$ cat src/rtl/cpu_pkg.sv
// Shared processor constants: PC width, instruction size, reset vector and
// the PC-stage state encoding.
package cpu_pkg;

  localparam int unsigned PC_W        = 32;
  localparam int unsigned INSTR_BYTES = 4;
  localparam int unsigned WORD_SHIFT  = 2;

  localparam logic [PC_W-1:0] DEFAULT_RESET_PC = 32'h0000_0000;

  typedef enum logic {
    ST_RUN           = 1'b0,
    ST_HOLD_REDIRECT = 1'b1
  } pc_state_e;

endpackage : cpu_pkg

$ cat src/rtl/pc_target_adder.sv
// Combinational next-PC arithmetic: sequential PC+4 and the PC-relative
// redirect target built from a signed instruction-word offset.
module pc_target_adder
  import cpu_pkg::*;
#(
  parameter int unsigned OFFSET_W = 8
) (
  input  logic [PC_W-1:0]     pc_i,
  input  logic [OFFSET_W-1:0] offset_i,
  output logic [PC_W-1:0]     pc_plus4_o,
  output logic [PC_W-1:0]     target_o
);

  localparam int unsigned EXT_W = PC_W - OFFSET_W;

  logic [PC_W-1:0] off_ext;
  logic [PC_W-1:0] off_bytes;

  // Word offset -> byte offset; all adds wrap modulo 2^32.
  assign off_ext    = {{EXT_W{offset_i[OFFSET_W-1]}}, offset_i};
  assign off_bytes  = off_ext << WORD_SHIFT;
  assign pc_plus4_o = pc_i + PC_W'(INSTR_BYTES);
  assign target_o   = pc_plus4_o + off_bytes;

endmodule : pc_target_adder

$ cat src/rtl/pc_update_unit.sv
// Program-counter register stage: holds the PC, stalls on I-cache busywait,
// and defers a redirect that resolves during a stall until the stall ends.
module pc_update_unit
  import cpu_pkg::*;
#(
  parameter logic [31:0]  RESET_PC = DEFAULT_RESET_PC,
  parameter int unsigned  OFFSET_W = 8
) (
  input  logic                CLK,
  input  logic                RESET,
  input  logic                BUSYWAIT,
  input  logic                JUMP,
  input  logic                BRANCH,
  input  logic                ZERO,
  input  logic [OFFSET_W-1:0] OFFSET,
  output logic [31:0]         PC,
  output logic [31:0]         PC_PLUS4,
  output logic [31:0]         TARGET,
  output logic                TAKEN,
  output logic                PENDING,
  output logic [31:0]         FETCH_COUNT
);

  pc_state_e       state_q, state_d;
  logic [PC_W-1:0] pc_q, pc_d;
  logic [PC_W-1:0] pend_target_q, pend_target_d;
  logic            pending_q, pending_d;
  logic [31:0]     fetch_cnt_q, fetch_cnt_d;
  logic            taken;

  pc_target_adder #(
    .OFFSET_W (OFFSET_W)
  ) u_adder (
    .pc_i       (pc_q),
    .offset_i   (OFFSET),
    .pc_plus4_o (PC_PLUS4),
    .target_o   (TARGET)
  );

  // Explicit compares so an unknown redirect input never looks taken.
  always_comb begin
    taken = 1'b0;
    if (JUMP == 1'b1) begin
      taken = 1'b1;
    end
    if ((BRANCH == 1'b1) && (ZERO == 1'b1)) begin
      taken = 1'b1;
    end
  end

  assign TAKEN = taken;

  always_comb begin
    state_d       = state_q;
    pc_d          = pc_q;
    pend_target_d = pend_target_q;
    pending_d     = pending_q;
    fetch_cnt_d   = fetch_cnt_q;
    case (state_q)
      ST_RUN: begin
        if (BUSYWAIT == 1'b0) begin
          pc_d        = taken ? TARGET : PC_PLUS4;
          fetch_cnt_d = fetch_cnt_q + 32'd1;
        end else if (taken) begin
          pend_target_d = TARGET;
          pending_d     = 1'b1;
          state_d       = ST_HOLD_REDIRECT;
        end
      end
      ST_HOLD_REDIRECT: begin
        // First captured redirect wins; redirects seen now are dropped.
        if (BUSYWAIT == 1'b0) begin
          pc_d        = pend_target_q;
          fetch_cnt_d = fetch_cnt_q + 32'd1;
          pending_d   = 1'b0;
          state_d     = ST_RUN;
        end
      end
      default: begin
        state_d   = ST_RUN;
        pending_d = 1'b0;
      end
    endcase
  end

  always_ff @(posedge CLK) begin
    if (RESET) begin
      state_q       <= ST_RUN;
      pc_q          <= RESET_PC;
      pend_target_q <= '0;
      pending_q     <= 1'b0;
      fetch_cnt_q   <= '0;
    end else begin
      state_q       <= state_d;
      pc_q          <= pc_d;
      pend_target_q <= pend_target_d;
      pending_q     <= pending_d;
      fetch_cnt_q   <= fetch_cnt_d;
    end
  end

  assign PC          = pc_q;
  assign PENDING     = pending_q;
  assign FETCH_COUNT = fetch_cnt_q;

endmodule : pc_update_unit
$ cat config.mk
export PLATFORM = asap7
export DESIGN_NAME = pc_update_unit
export DESIGN_NICKNAME = d
export VERILOG_FILES = /design/src/rtl/cpu_pkg.sv /design/src/rtl/pc_target_adder.sv /design/src/rtl/pc_update_unit.sv
export SDC_FILE = /design/constraint.sdc
export NUM_CORES = 1
export LEC_CHECK = 0
export BUFFER_PORTS_ARGS = -buffer_cell BUFx2_ASAP7_75t_R
export CORE_ASPECT_RATIO = 1.25
export CORE_MARGIN = 3
export CORE_UTILIZATION = 32
export CORNER = TC
export DETAILED_ROUTE_END_ITERATION = 10
export GPL_ROUTABILITY_DRIVEN = 1
export PLACE_DENSITY = 0.58
export RECOVER_POWER = 50
export SYNTH_ARGS = -nofsm -noshare
export SYNTH_HDL_FRONTEND = slang
export SYNTH_HIERARCHICAL = 1
export SYNTH_MINIMUM_KEEP_SIZE = 0
export SYNTH_SLANG_ARGS = --single-unit
$ cat constraint.sdc
# times in ps, capacitances in fF
create_clock -name CLK -period 1080 [get_ports CLK]
set_input_delay 54 -clock CLK [delete_from_list [all_inputs] [get_ports CLK]]
set_output_delay 54 -clock CLK [all_outputs]
set_load 2 [all_outputs]
==> results of run 1 <==
[path summary, 6_finish.rpt]
kind                   start               to  slack [ps]  depth (start not counted)
max                    PC[2]       TARGET[31]         372                         13
min                 BUSYWAIT          state_q          27                          2
max reg2reg            PC[2]           PC[27]         457                         15
min reg2reg  FETCH_COUNT[17]  FETCH_COUNT[17]          62                          1
[cells by family (layout without fill, tap and decap cells)]
group	count (synthesis)	count (layout)	share of synthesized area, %
AOI/OAI and AO/OA	222	222	24.34
buffers and inverters	173	276	8.919
and+or+nand+nor	367	367	30.51
xor gates and xnor gates	76	76	10.77
DFF	98	98	25.04
adders and majority gates	3	3	0.4089
[cell usage after synthesis (all sizes together) (2+ instances only)]
| cell type | instances |
|---|---|
| AND2 | 34 |
| AND3 | 53 |
| AND4 | 37 |
| AND5 | 7 |
| AO21 | 30 |
| AO22 | 8 |
| AO221 | 5 |
| AO31 | 2 |
| AO32 | 10 |
| AOI21 | 12 |
| AOI211 | 5 |
| BUF | 64 |
| DFFHQN | 98 |
| INV | 109 |
| MAJ | 2 |
| NAND2 | 65 |
| NAND3 | 8 |
| NOR2 | 44 |
| NOR3 | 4 |
| OA21 | 19 |
| OA211 | 49 |
| OA222 | 33 |
| OAI21 | 46 |
| OR2 | 52 |
| OR3 | 33 |
| OR4 | 24 |
| OR5 | 6 |
| XNOR2 | 67 |
| XOR2 | 9 |
[power by group]
group	total [W]	internal, W	switching, W
clock	0.0000608	0.0000218	0.0000390
sequential	0.000122	0.000117	0.00000462
combinational	0.000163	0.0000750	0.0000877
total	0.000345	0.000214	0.000131
[stage by stage]
step | util (%) | cells
2_1_floorplan | - | 939
3_3_place_gp | 35.52 | 1180
3_5_place_dp | 35.52 | 1180
4_1_cts | 35.97 | 1196
5_1_grt | 35.96 | 1196
6_report | 35.96 | 1196
[layout make-up]
| cell class | instances | share of cell area (%) |
|---|---|---|
| multi-input combinational | 668 | 59.82 |
| sequential | 98 | 22.69 |
| timing repair buffer | 151 | 8.822 |
| inverter | 109 | 3.855 |
| tap | 154 | 3.566 |
| clock buffer | 13 | 1.030 |
| clock inverter | 3 | 0.2200 |
[cell usage in the layout, fill, tap and decap left out, types with 36 or more instances in the layout]
cell      instances
NAND2x1          65
INVx1           106
OA211x2          49
DFFHQNx1         98
OAI21x1          46
NOR2x1           43
AND4x1           36
BUFx2           146
OR2x2            52
AND3x1           52
XNOR2x2          60
[state kept, by name, indices dropped and copies added, names as in the netlist]
register and flops:
PC 32, state_q 1, PENDING 1, FETCH_COUNT 32, pend_target_q 32
[metal layers]
layer	global-route usage, %	part of all wire [%]	vias to the layer above
M3	12.98	49	519
M6	0	0	0
M7	0	0	-
M1	-	-	3510
M2	12.97	37	5100
M4	3.009	11	95
M5	1.883	3.9	2
[worst register-to-register path, stage by stage (launching register included)]
cell      delay, ps
DFFHQNx1         60
INVx1            59
AND5x2           78
AND4x1           74
AND4x1           45
XNOR2x2          48
INVx4            15
AND2x4           21
AND4x2           39
AOI21x1          15
AND3x1           21
OR4x1            37
OR3x1            40
OAI21x1          17
OA222x2          38
NOR2x1           11
==> flow_summary.rst, run 1 <==
.. list-table::
   :header-rows: 1

   * - Metric
     - Value
   * - Die Wd
     - between 20 and 25 um
   * - TritonCTS Buffers
     - 9
   * - Setup TNS
     - 0 ps
   * - Largest clock skew in the final design
     - 6.928 ps
   * - Via density per instance
     - between 7 and 8
   * - Crit path required time
     - 1026 ps
   * - Type of the tightest min-delay check
     - primary input to register
   * - Worst path max stage delay
     - 76 ps
   * - Count of unresolved DRC violations after routing
     - 0
   * - Number of buffers inserted to repair setup after CTS
     - 0
   * - CTS tree
     - done
   * - Worst slack at placement
     - 462.3 ps
   * - Routability cong.
     - 0.5617
   * - Buffer type at the clock tree root
     - BUFx4
   * - Number of slew-limit violations in the final report
     - 63
   * - Detailed Routing Iterations Pass 1
     - 4
   * - DR WL/cell
     - 2.818 um
   * - Crit-path cells
     - INVx1 -> AND5x2 -> AND4x1 -> AND4x1 -> XNOR2x2 -> INVx4 -> AND2x4 -> AND4x2 -> AO21x1 -> OA211x2 -> AO21x1 -> XNOR2x1 -> BUFx2
   * - Final setup violation count
     - 0
   * - Routed length on M3
     - 1.638 mm
   * - Detailed Route Iter0 Violations
     - 244
   * - Maximum clock path buffer count
     - 2
   * - Detailed-routing wirelength on M2
     - 1.237 mm
   * - Family with the most delay on the worst path
     - simple AND/OR/NAND/NOR gates
   * - Total power
     - 0.0003455 W
   * - Initial Utilization
     - 32.58%
   * - Final critical-path share of the clock period
     - between 60% and 70%
   * - Via total after detailed routing
     - 9226
   * - Number of distinct library cell variants in the gate-level netlist after synthesis
     - 45
   * - Ys flop type
     - DFFHQNx1
   * - Leakage power figure
     - approximately 110 nW
   * - Clock H-tree levels
     - 3
   * - Number of buffer and inverter instances along the worst setup path
     - 3
   * - Share of layout cells above drive strength 1
     - 41.94%
   * - Synth warnings
     - 33
   * - Crit Path Max Fanout
     - 16
   * - Worst setup path category
     - register to output port
   * - Hold WS
     - 26.62 ps
   * - Overflow left after global routing
     - 0
   * - Area share of the largest cell type after synthesis
     - approximately a quarter
   * - Final setup slack of the worst path
     - 372.4 ps
   * - Signal arrival time at the worst endpoint
     - 654 ps
   * - Relative slew slack
     - -39.90%
   * - CP Capture Type
     - output port
   * - Synthesized Nets
     - 954
   * - Sink count of the clock tree
     - 98
   * - Leading area contributor after synthesis
     - DFFHQNx1
   * - Clock-pin slew of the registers on the worst-case setup and hold paths
     - 33 ps
   * - First-pass GRT wire length
     - 4.950 mm
   * - Result of the run
     - complete, but fails checks
   * - Total half-perimeter wirelength after legalization and detailed placement
     - roughly 2.5 mm
   * - Cts-stage hold buffer count
     - 0
   * - DIE AREA
     - 620.5 um2
   * - Post-Syn Instances
     - 939
   * - Number of max-cap violations
     - 0
   * - Async set-or-reset flop fraction in the synthesized netlist
     - 0%
   * - Vert. Die Dim
     - 27.11 um
   * - Post-CTS sizing
     - 0
   * - Count of filler cells inserted in the layout
     - 1767
   * - All-Layer GR Usage
     - 6.352%
   * - Peak ir drop on the vdd network
     - 0.6368 mV
   * - Total power per unit cell area
     - 2743 mW/mm2
   * - Violated checks
     - max-slew violations
   * - Routed length on M4
     - roughly 360 um
   * - Top-Level Pins
     - between 100 and 150
   * - Routed Wire Length
     - 3.370 mm
   * - Count of nets left with antenna violations after detail routing
     - 0
   * - Avg Synthesized Cell Area
     - 0.1215 um2
   * - Flip-flop and latch count after synthesis
     - 98
   * - Top cells by area in the synthesized netlist
     - DFFHQNx1 25%, XNOR2x2 8.4%, OA222x2 5.1%
   * - Area after detailed placement
     - 124.4 um2
   * - Number of buffer cells added on primary ports
     - 143
   * - Number of hold violations in the final report
     - 0
   * - Area used by multi-input combinational logic
     - 75.33 um2
   * - Unrepaired setup endpoints after global routing
     - no
   * - Clock Latency Late Sink
     - 73 ps
   * - Peak Freq
     - 1413 MHz
   * - Critical Path Start Type
     - register
   * - Maximum number of pins on one net before global-route repair
     - 63
   * - Synth-to-Final Area Change
     - 10.38%
   * - Slowest cell on crit path
     - AND5x2
   * - Post-route cell area
     - 125.9 um2
   * - Transition time of the tightest slew-check pin
     - 447.7 ps
   * - FP Rows
     - 77
   * - Core region area
     - 350.3 um2
   * - Final worst path period need
     - 707.6 ps
   * - Netlist Area Pre-Place
     - 114.1 um2
   * - Part of the Yosys area used for sequential elements
     - 25.04%
   * - Number of nets in the layout
     - 1052
   * - Vias in the first global route
     - 8419
   * - Footprint of the flip-flops and latches
     - 28.58 um2
   * - Inserted Diodes
     - 0
(Power assumes the default switching activity.)
==> run 2, diff against run 1 <==
clock period = 690 ps   (was 1080 ps; I/O delays follow)
==> flow_summary.rst, run 2 (synthesis results as in run 1) <==
.. list-table::
   :header-rows: 1

   * - Metric
     - Value
   * - CP Capture Type
     - output port (unchanged)
   * - Final setup violation count
     - 0 (unchanged)
   * - Relative slew slack
     - -41.35% (was -39.90%)
   * - Number of max-cap violations
     - 0 (unchanged)
   * - Commonest non-fill, non-tap cells in the layout
     - 147 x BUFx2, 106 x INVx1, 98 x DFFHQNx1, 65 x NAND2x1, 60 x XNOR2x2 (was 146 x BUFx2, 106 x INVx1, 98 x DFFHQNx1, 65 x NAND2x1, 60 x XNOR2x2)
   * - Worst setup path startpoint
     - PC[3] (was PC[2])
   * - Crit-path cells
     - INVx1 -> AND4x1 -> AND3x1 -> XNOR2x1 -> INVx3 -> OA21x2 -> NOR2x1 -> AND2x2 -> AO21x1 -> AOI221x1 -> OA211x2 -> AO221x1 -> BUFx2 (was INVx1 -> AND5x2 -> AND4x1 -> AND4x1 -> XNOR2x2 -> INVx4 -> AND2x4 -> AND4x2 -> AO21x1 -> OA211x2 -> AO21x1 -> XNOR2x1 -> BUFx2)
   * - Worst slack at placement
     - 93.82 ps (was 462.3 ps)
   * - FP Rows
     - 77 (unchanged)
   * - Maximum number of pins on one net before global-route repair
     - 63 (unchanged)
   * - Worst setup path category
     - register to output port (unchanged)
   * - Clock H-tree levels
     - 3 (unchanged)
   * - Initial Utilization
     - 32.58% (unchanged)
   * - Clock Latency Late Sink
     - 73 ps (about the same)
   * - Number of hold violations in the final report
     - 0 (unchanged)
   * - Leakage power figure
     - 106.3 nW (was 105.9 nW)
   * - Core region area
     - 350.3 um2 (unchanged)
   * - Routed length on M4
     - 327 um (was 364 um)
   * - Peak ir drop on the vdd network
     - 1.071 mV (was 0.6368 mV)
   * - Number of buffers inserted to repair setup after CTS
     - 0 (unchanged)
   * - First-pass GRT wire length
     - 4.935 mm (was 4.950 mm)
   * - Slowest cell on crit path
     - AND4x1 (was AND5x2)
   * - Share of layout cells above drive strength 1
     - 42.07% (was 41.94%)
   * - Crit path required time
     - 656 ps (was 1026 ps)
   * - Inserted Diodes
     - 0 (unchanged)
   * - Critical Path Start Type
     - register (unchanged)
   * - Final setup slack of the worst path
     - 29.20 ps (was 372.4 ps)
   * - Routability cong.
     - 0.5640 (was 0.5617)
   * - Routed length on M3
     - 1.650 mm (was 1.638 mm)
   * - Number of slew-limit violations in the final report
     - 63 (unchanged)
   * - Count of nets left with antenna violations after detail routing
     - 0 (unchanged)
   * - Number of buffer cells added on primary ports
     - 143 (unchanged)
   * - Total power per unit cell area
     - 4334 mW/mm2 (was 2743 mW/mm2)
   * - Overflow left after global routing
     - 0 (unchanged)
   * - Peak Freq
     - ~1500 MHz
   * - Number of nets in the layout
     - 1053 (was 1052)
   * - All-Layer GR Usage
     - 6.345% (was 6.352%)
   * - DR WL/cell
     - 2.829 um (was 2.818 um)
   * - Detailed Routing Iterations Pass 1
     - 4 (unchanged)
   * - DIE AREA
     - 620.5 um2 (unchanged)
   * - Most common cell after layout, fill and taps aside
     - BUFx2 (unchanged)
   * - Vias in the first global route
     - 8346 (was 8419)
   * - Via total after detailed routing
     - 9205 (was 9226)
   * - Post-route insts no fill
     - 1195 (was 1196)
   * - Routed Wire Length
     - 3.381 mm (was 3.370 mm)
   * - Top-Level Pins
     - 144 (unchanged)
   * - Clock-pin slew of the registers on the worst-case setup and hold paths
     - 34 ps (was 33 ps)
   * - Type of the tightest min-delay check
     - primary input to register (unchanged)
   * - TritonCTS Buffers
     - 9 (unchanged)
   * - Transition time of the tightest slew-check pin
     - 452.3 ps (was 447.7 ps)
   * - Detailed Route Iter0 Violations
     - 195 (was 244)
   * - Maximum clock path buffer count
     - 2 (unchanged)
   * - Worst r2r src
     - PC[3] (was PC[2])
   * - Final worst path period need
     - 660.8 ps
   * - Vert. Die Dim
     - 27.11 um (unchanged)
   * - Sink count of the clock tree
     - 98 (unchanged)
   * - Synth-to-Final Area Change
     - 10.53% (was 10.38%)
   * - Largest clock skew in the final design
     - 6.373 ps (was 6.928 ps)
   * - Total half-perimeter wirelength after legalization and detailed placement
     - 2.557 mm (was 2.534 mm)
   * - Worst Hold Launch
     - BUSYWAIT (unchanged)
   * - Worst path max stage delay
     - 72 ps (was 76 ps)
   * - Buffer type at the clock tree root
     - BUFx4 (unchanged)
   * - Die Wd
     - 22.89 um (unchanged)
   * - Setup TNS
     - 0 ps (unchanged)
   * - Result of the run
     - complete, but fails checks (unchanged)
   * - Via density per instance
     - 7.703 (was 7.714)
   * - Unrepaired setup endpoints after global routing
     - no (unchanged)
   * - Signal arrival time at the worst endpoint
     - 626 ps (was 654 ps)
   * - Final critical-path share of the clock period
     - a little over nine tenths
   * - Count of unresolved DRC violations after routing
     - 0 (unchanged)
   * - Placed cell count
     - 1180 (unchanged)
   * - Crit Path Max Fanout
     - 10 (was 16)
   * - Detailed-routing wirelength on M2
     - 1.269 mm (was 1.237 mm)
   * - Violated checks
     - max-slew violations (unchanged)
   * - CTS tree
     - done (unchanged)
run 2: changes by cell type in the layout (fill, tap and decap cells not counted):
cell    change
AND4x1      -1
BUFx4f      -1
OR3x1       -1
INVx6       +2
AND4x2      +1
BUFx3       -2
INVx5       -2
INVx3       -1
BUFx10      +2
BUFx2       +1
OR3x2       +1
run 2: final cells by class:
class                      instances  area [um2]
timing repair buffer             152       11.15
inverter                         109       4.855
clock buffer                      12       1.443
clock inverter                     2      0.2333
tap                              154       4.491
multi-input combinational        668       75.36
sequential                        98       28.58
fill                            1805       224.2
run 2: final timing paths:
kind,slack [ps],cells past startpoint,end
worst max register to register,90,15,PC[26]
worst min-delay path,22,3,state_q
worst max-delay path,29,13,TARGET[26]
worst min register to register,62,1,FETCH_COUNT[17]
run 2: per-layer routing:
| layer | vias to the layer above | track usage (%) | part of all wire [%] |
|---|---|---|---|
| M7 | - | 0 | 0 |
| M6 | 0 | 0 | 0 |
| M5 | 0 | 2.093 | 4.0 |
| M4 | 91 | 2.627 | 9.7 |
| M3 | 515 | 13.13 | 49 |
| M2 | 5086 | 12.92 | 38 |
| M1 | 3513 | - | - |
run 2: repair_timing:
item                                   4_1_cts  5_1_grt
setup endpoints to repair                    0        1
resized for setup                            0        1
hold buffers                                 0        1
endpoints found under the hold margin        0        1
run 2: critical path: cells and delay by family (launching register included):
family	cells	cell delay, ps
flops	1	58
xor+xnor	1	40
buf+inv	3	91
compound gates	5	173
simple gates	4	188
run 2: report_power, final:
group	switching [W]	internal [W]	total [W]
combinational	0.000137	0.000118	0.000255
clock	0.0000605	0.0000405	0.000101
sequential	0.00000712	0.000183	0.000191
total	0.000205	0.000342	0.000547
run 2: metrics by stage:
stage	instance area [um2]	hold WS (ps)	power, W	util, %
floorplan	114.1	57.24	0.0003979	-
global placement	124.4	63.23	0.0004554	35.52
detailed placement	124.4	63.38	0.0004555	35.52
CTS	126.1	1.080	0.0005529	36.00
global route	126.1	16.86	0.0005695	36.01
finish	126.1	22.37	0.0005466	36.01
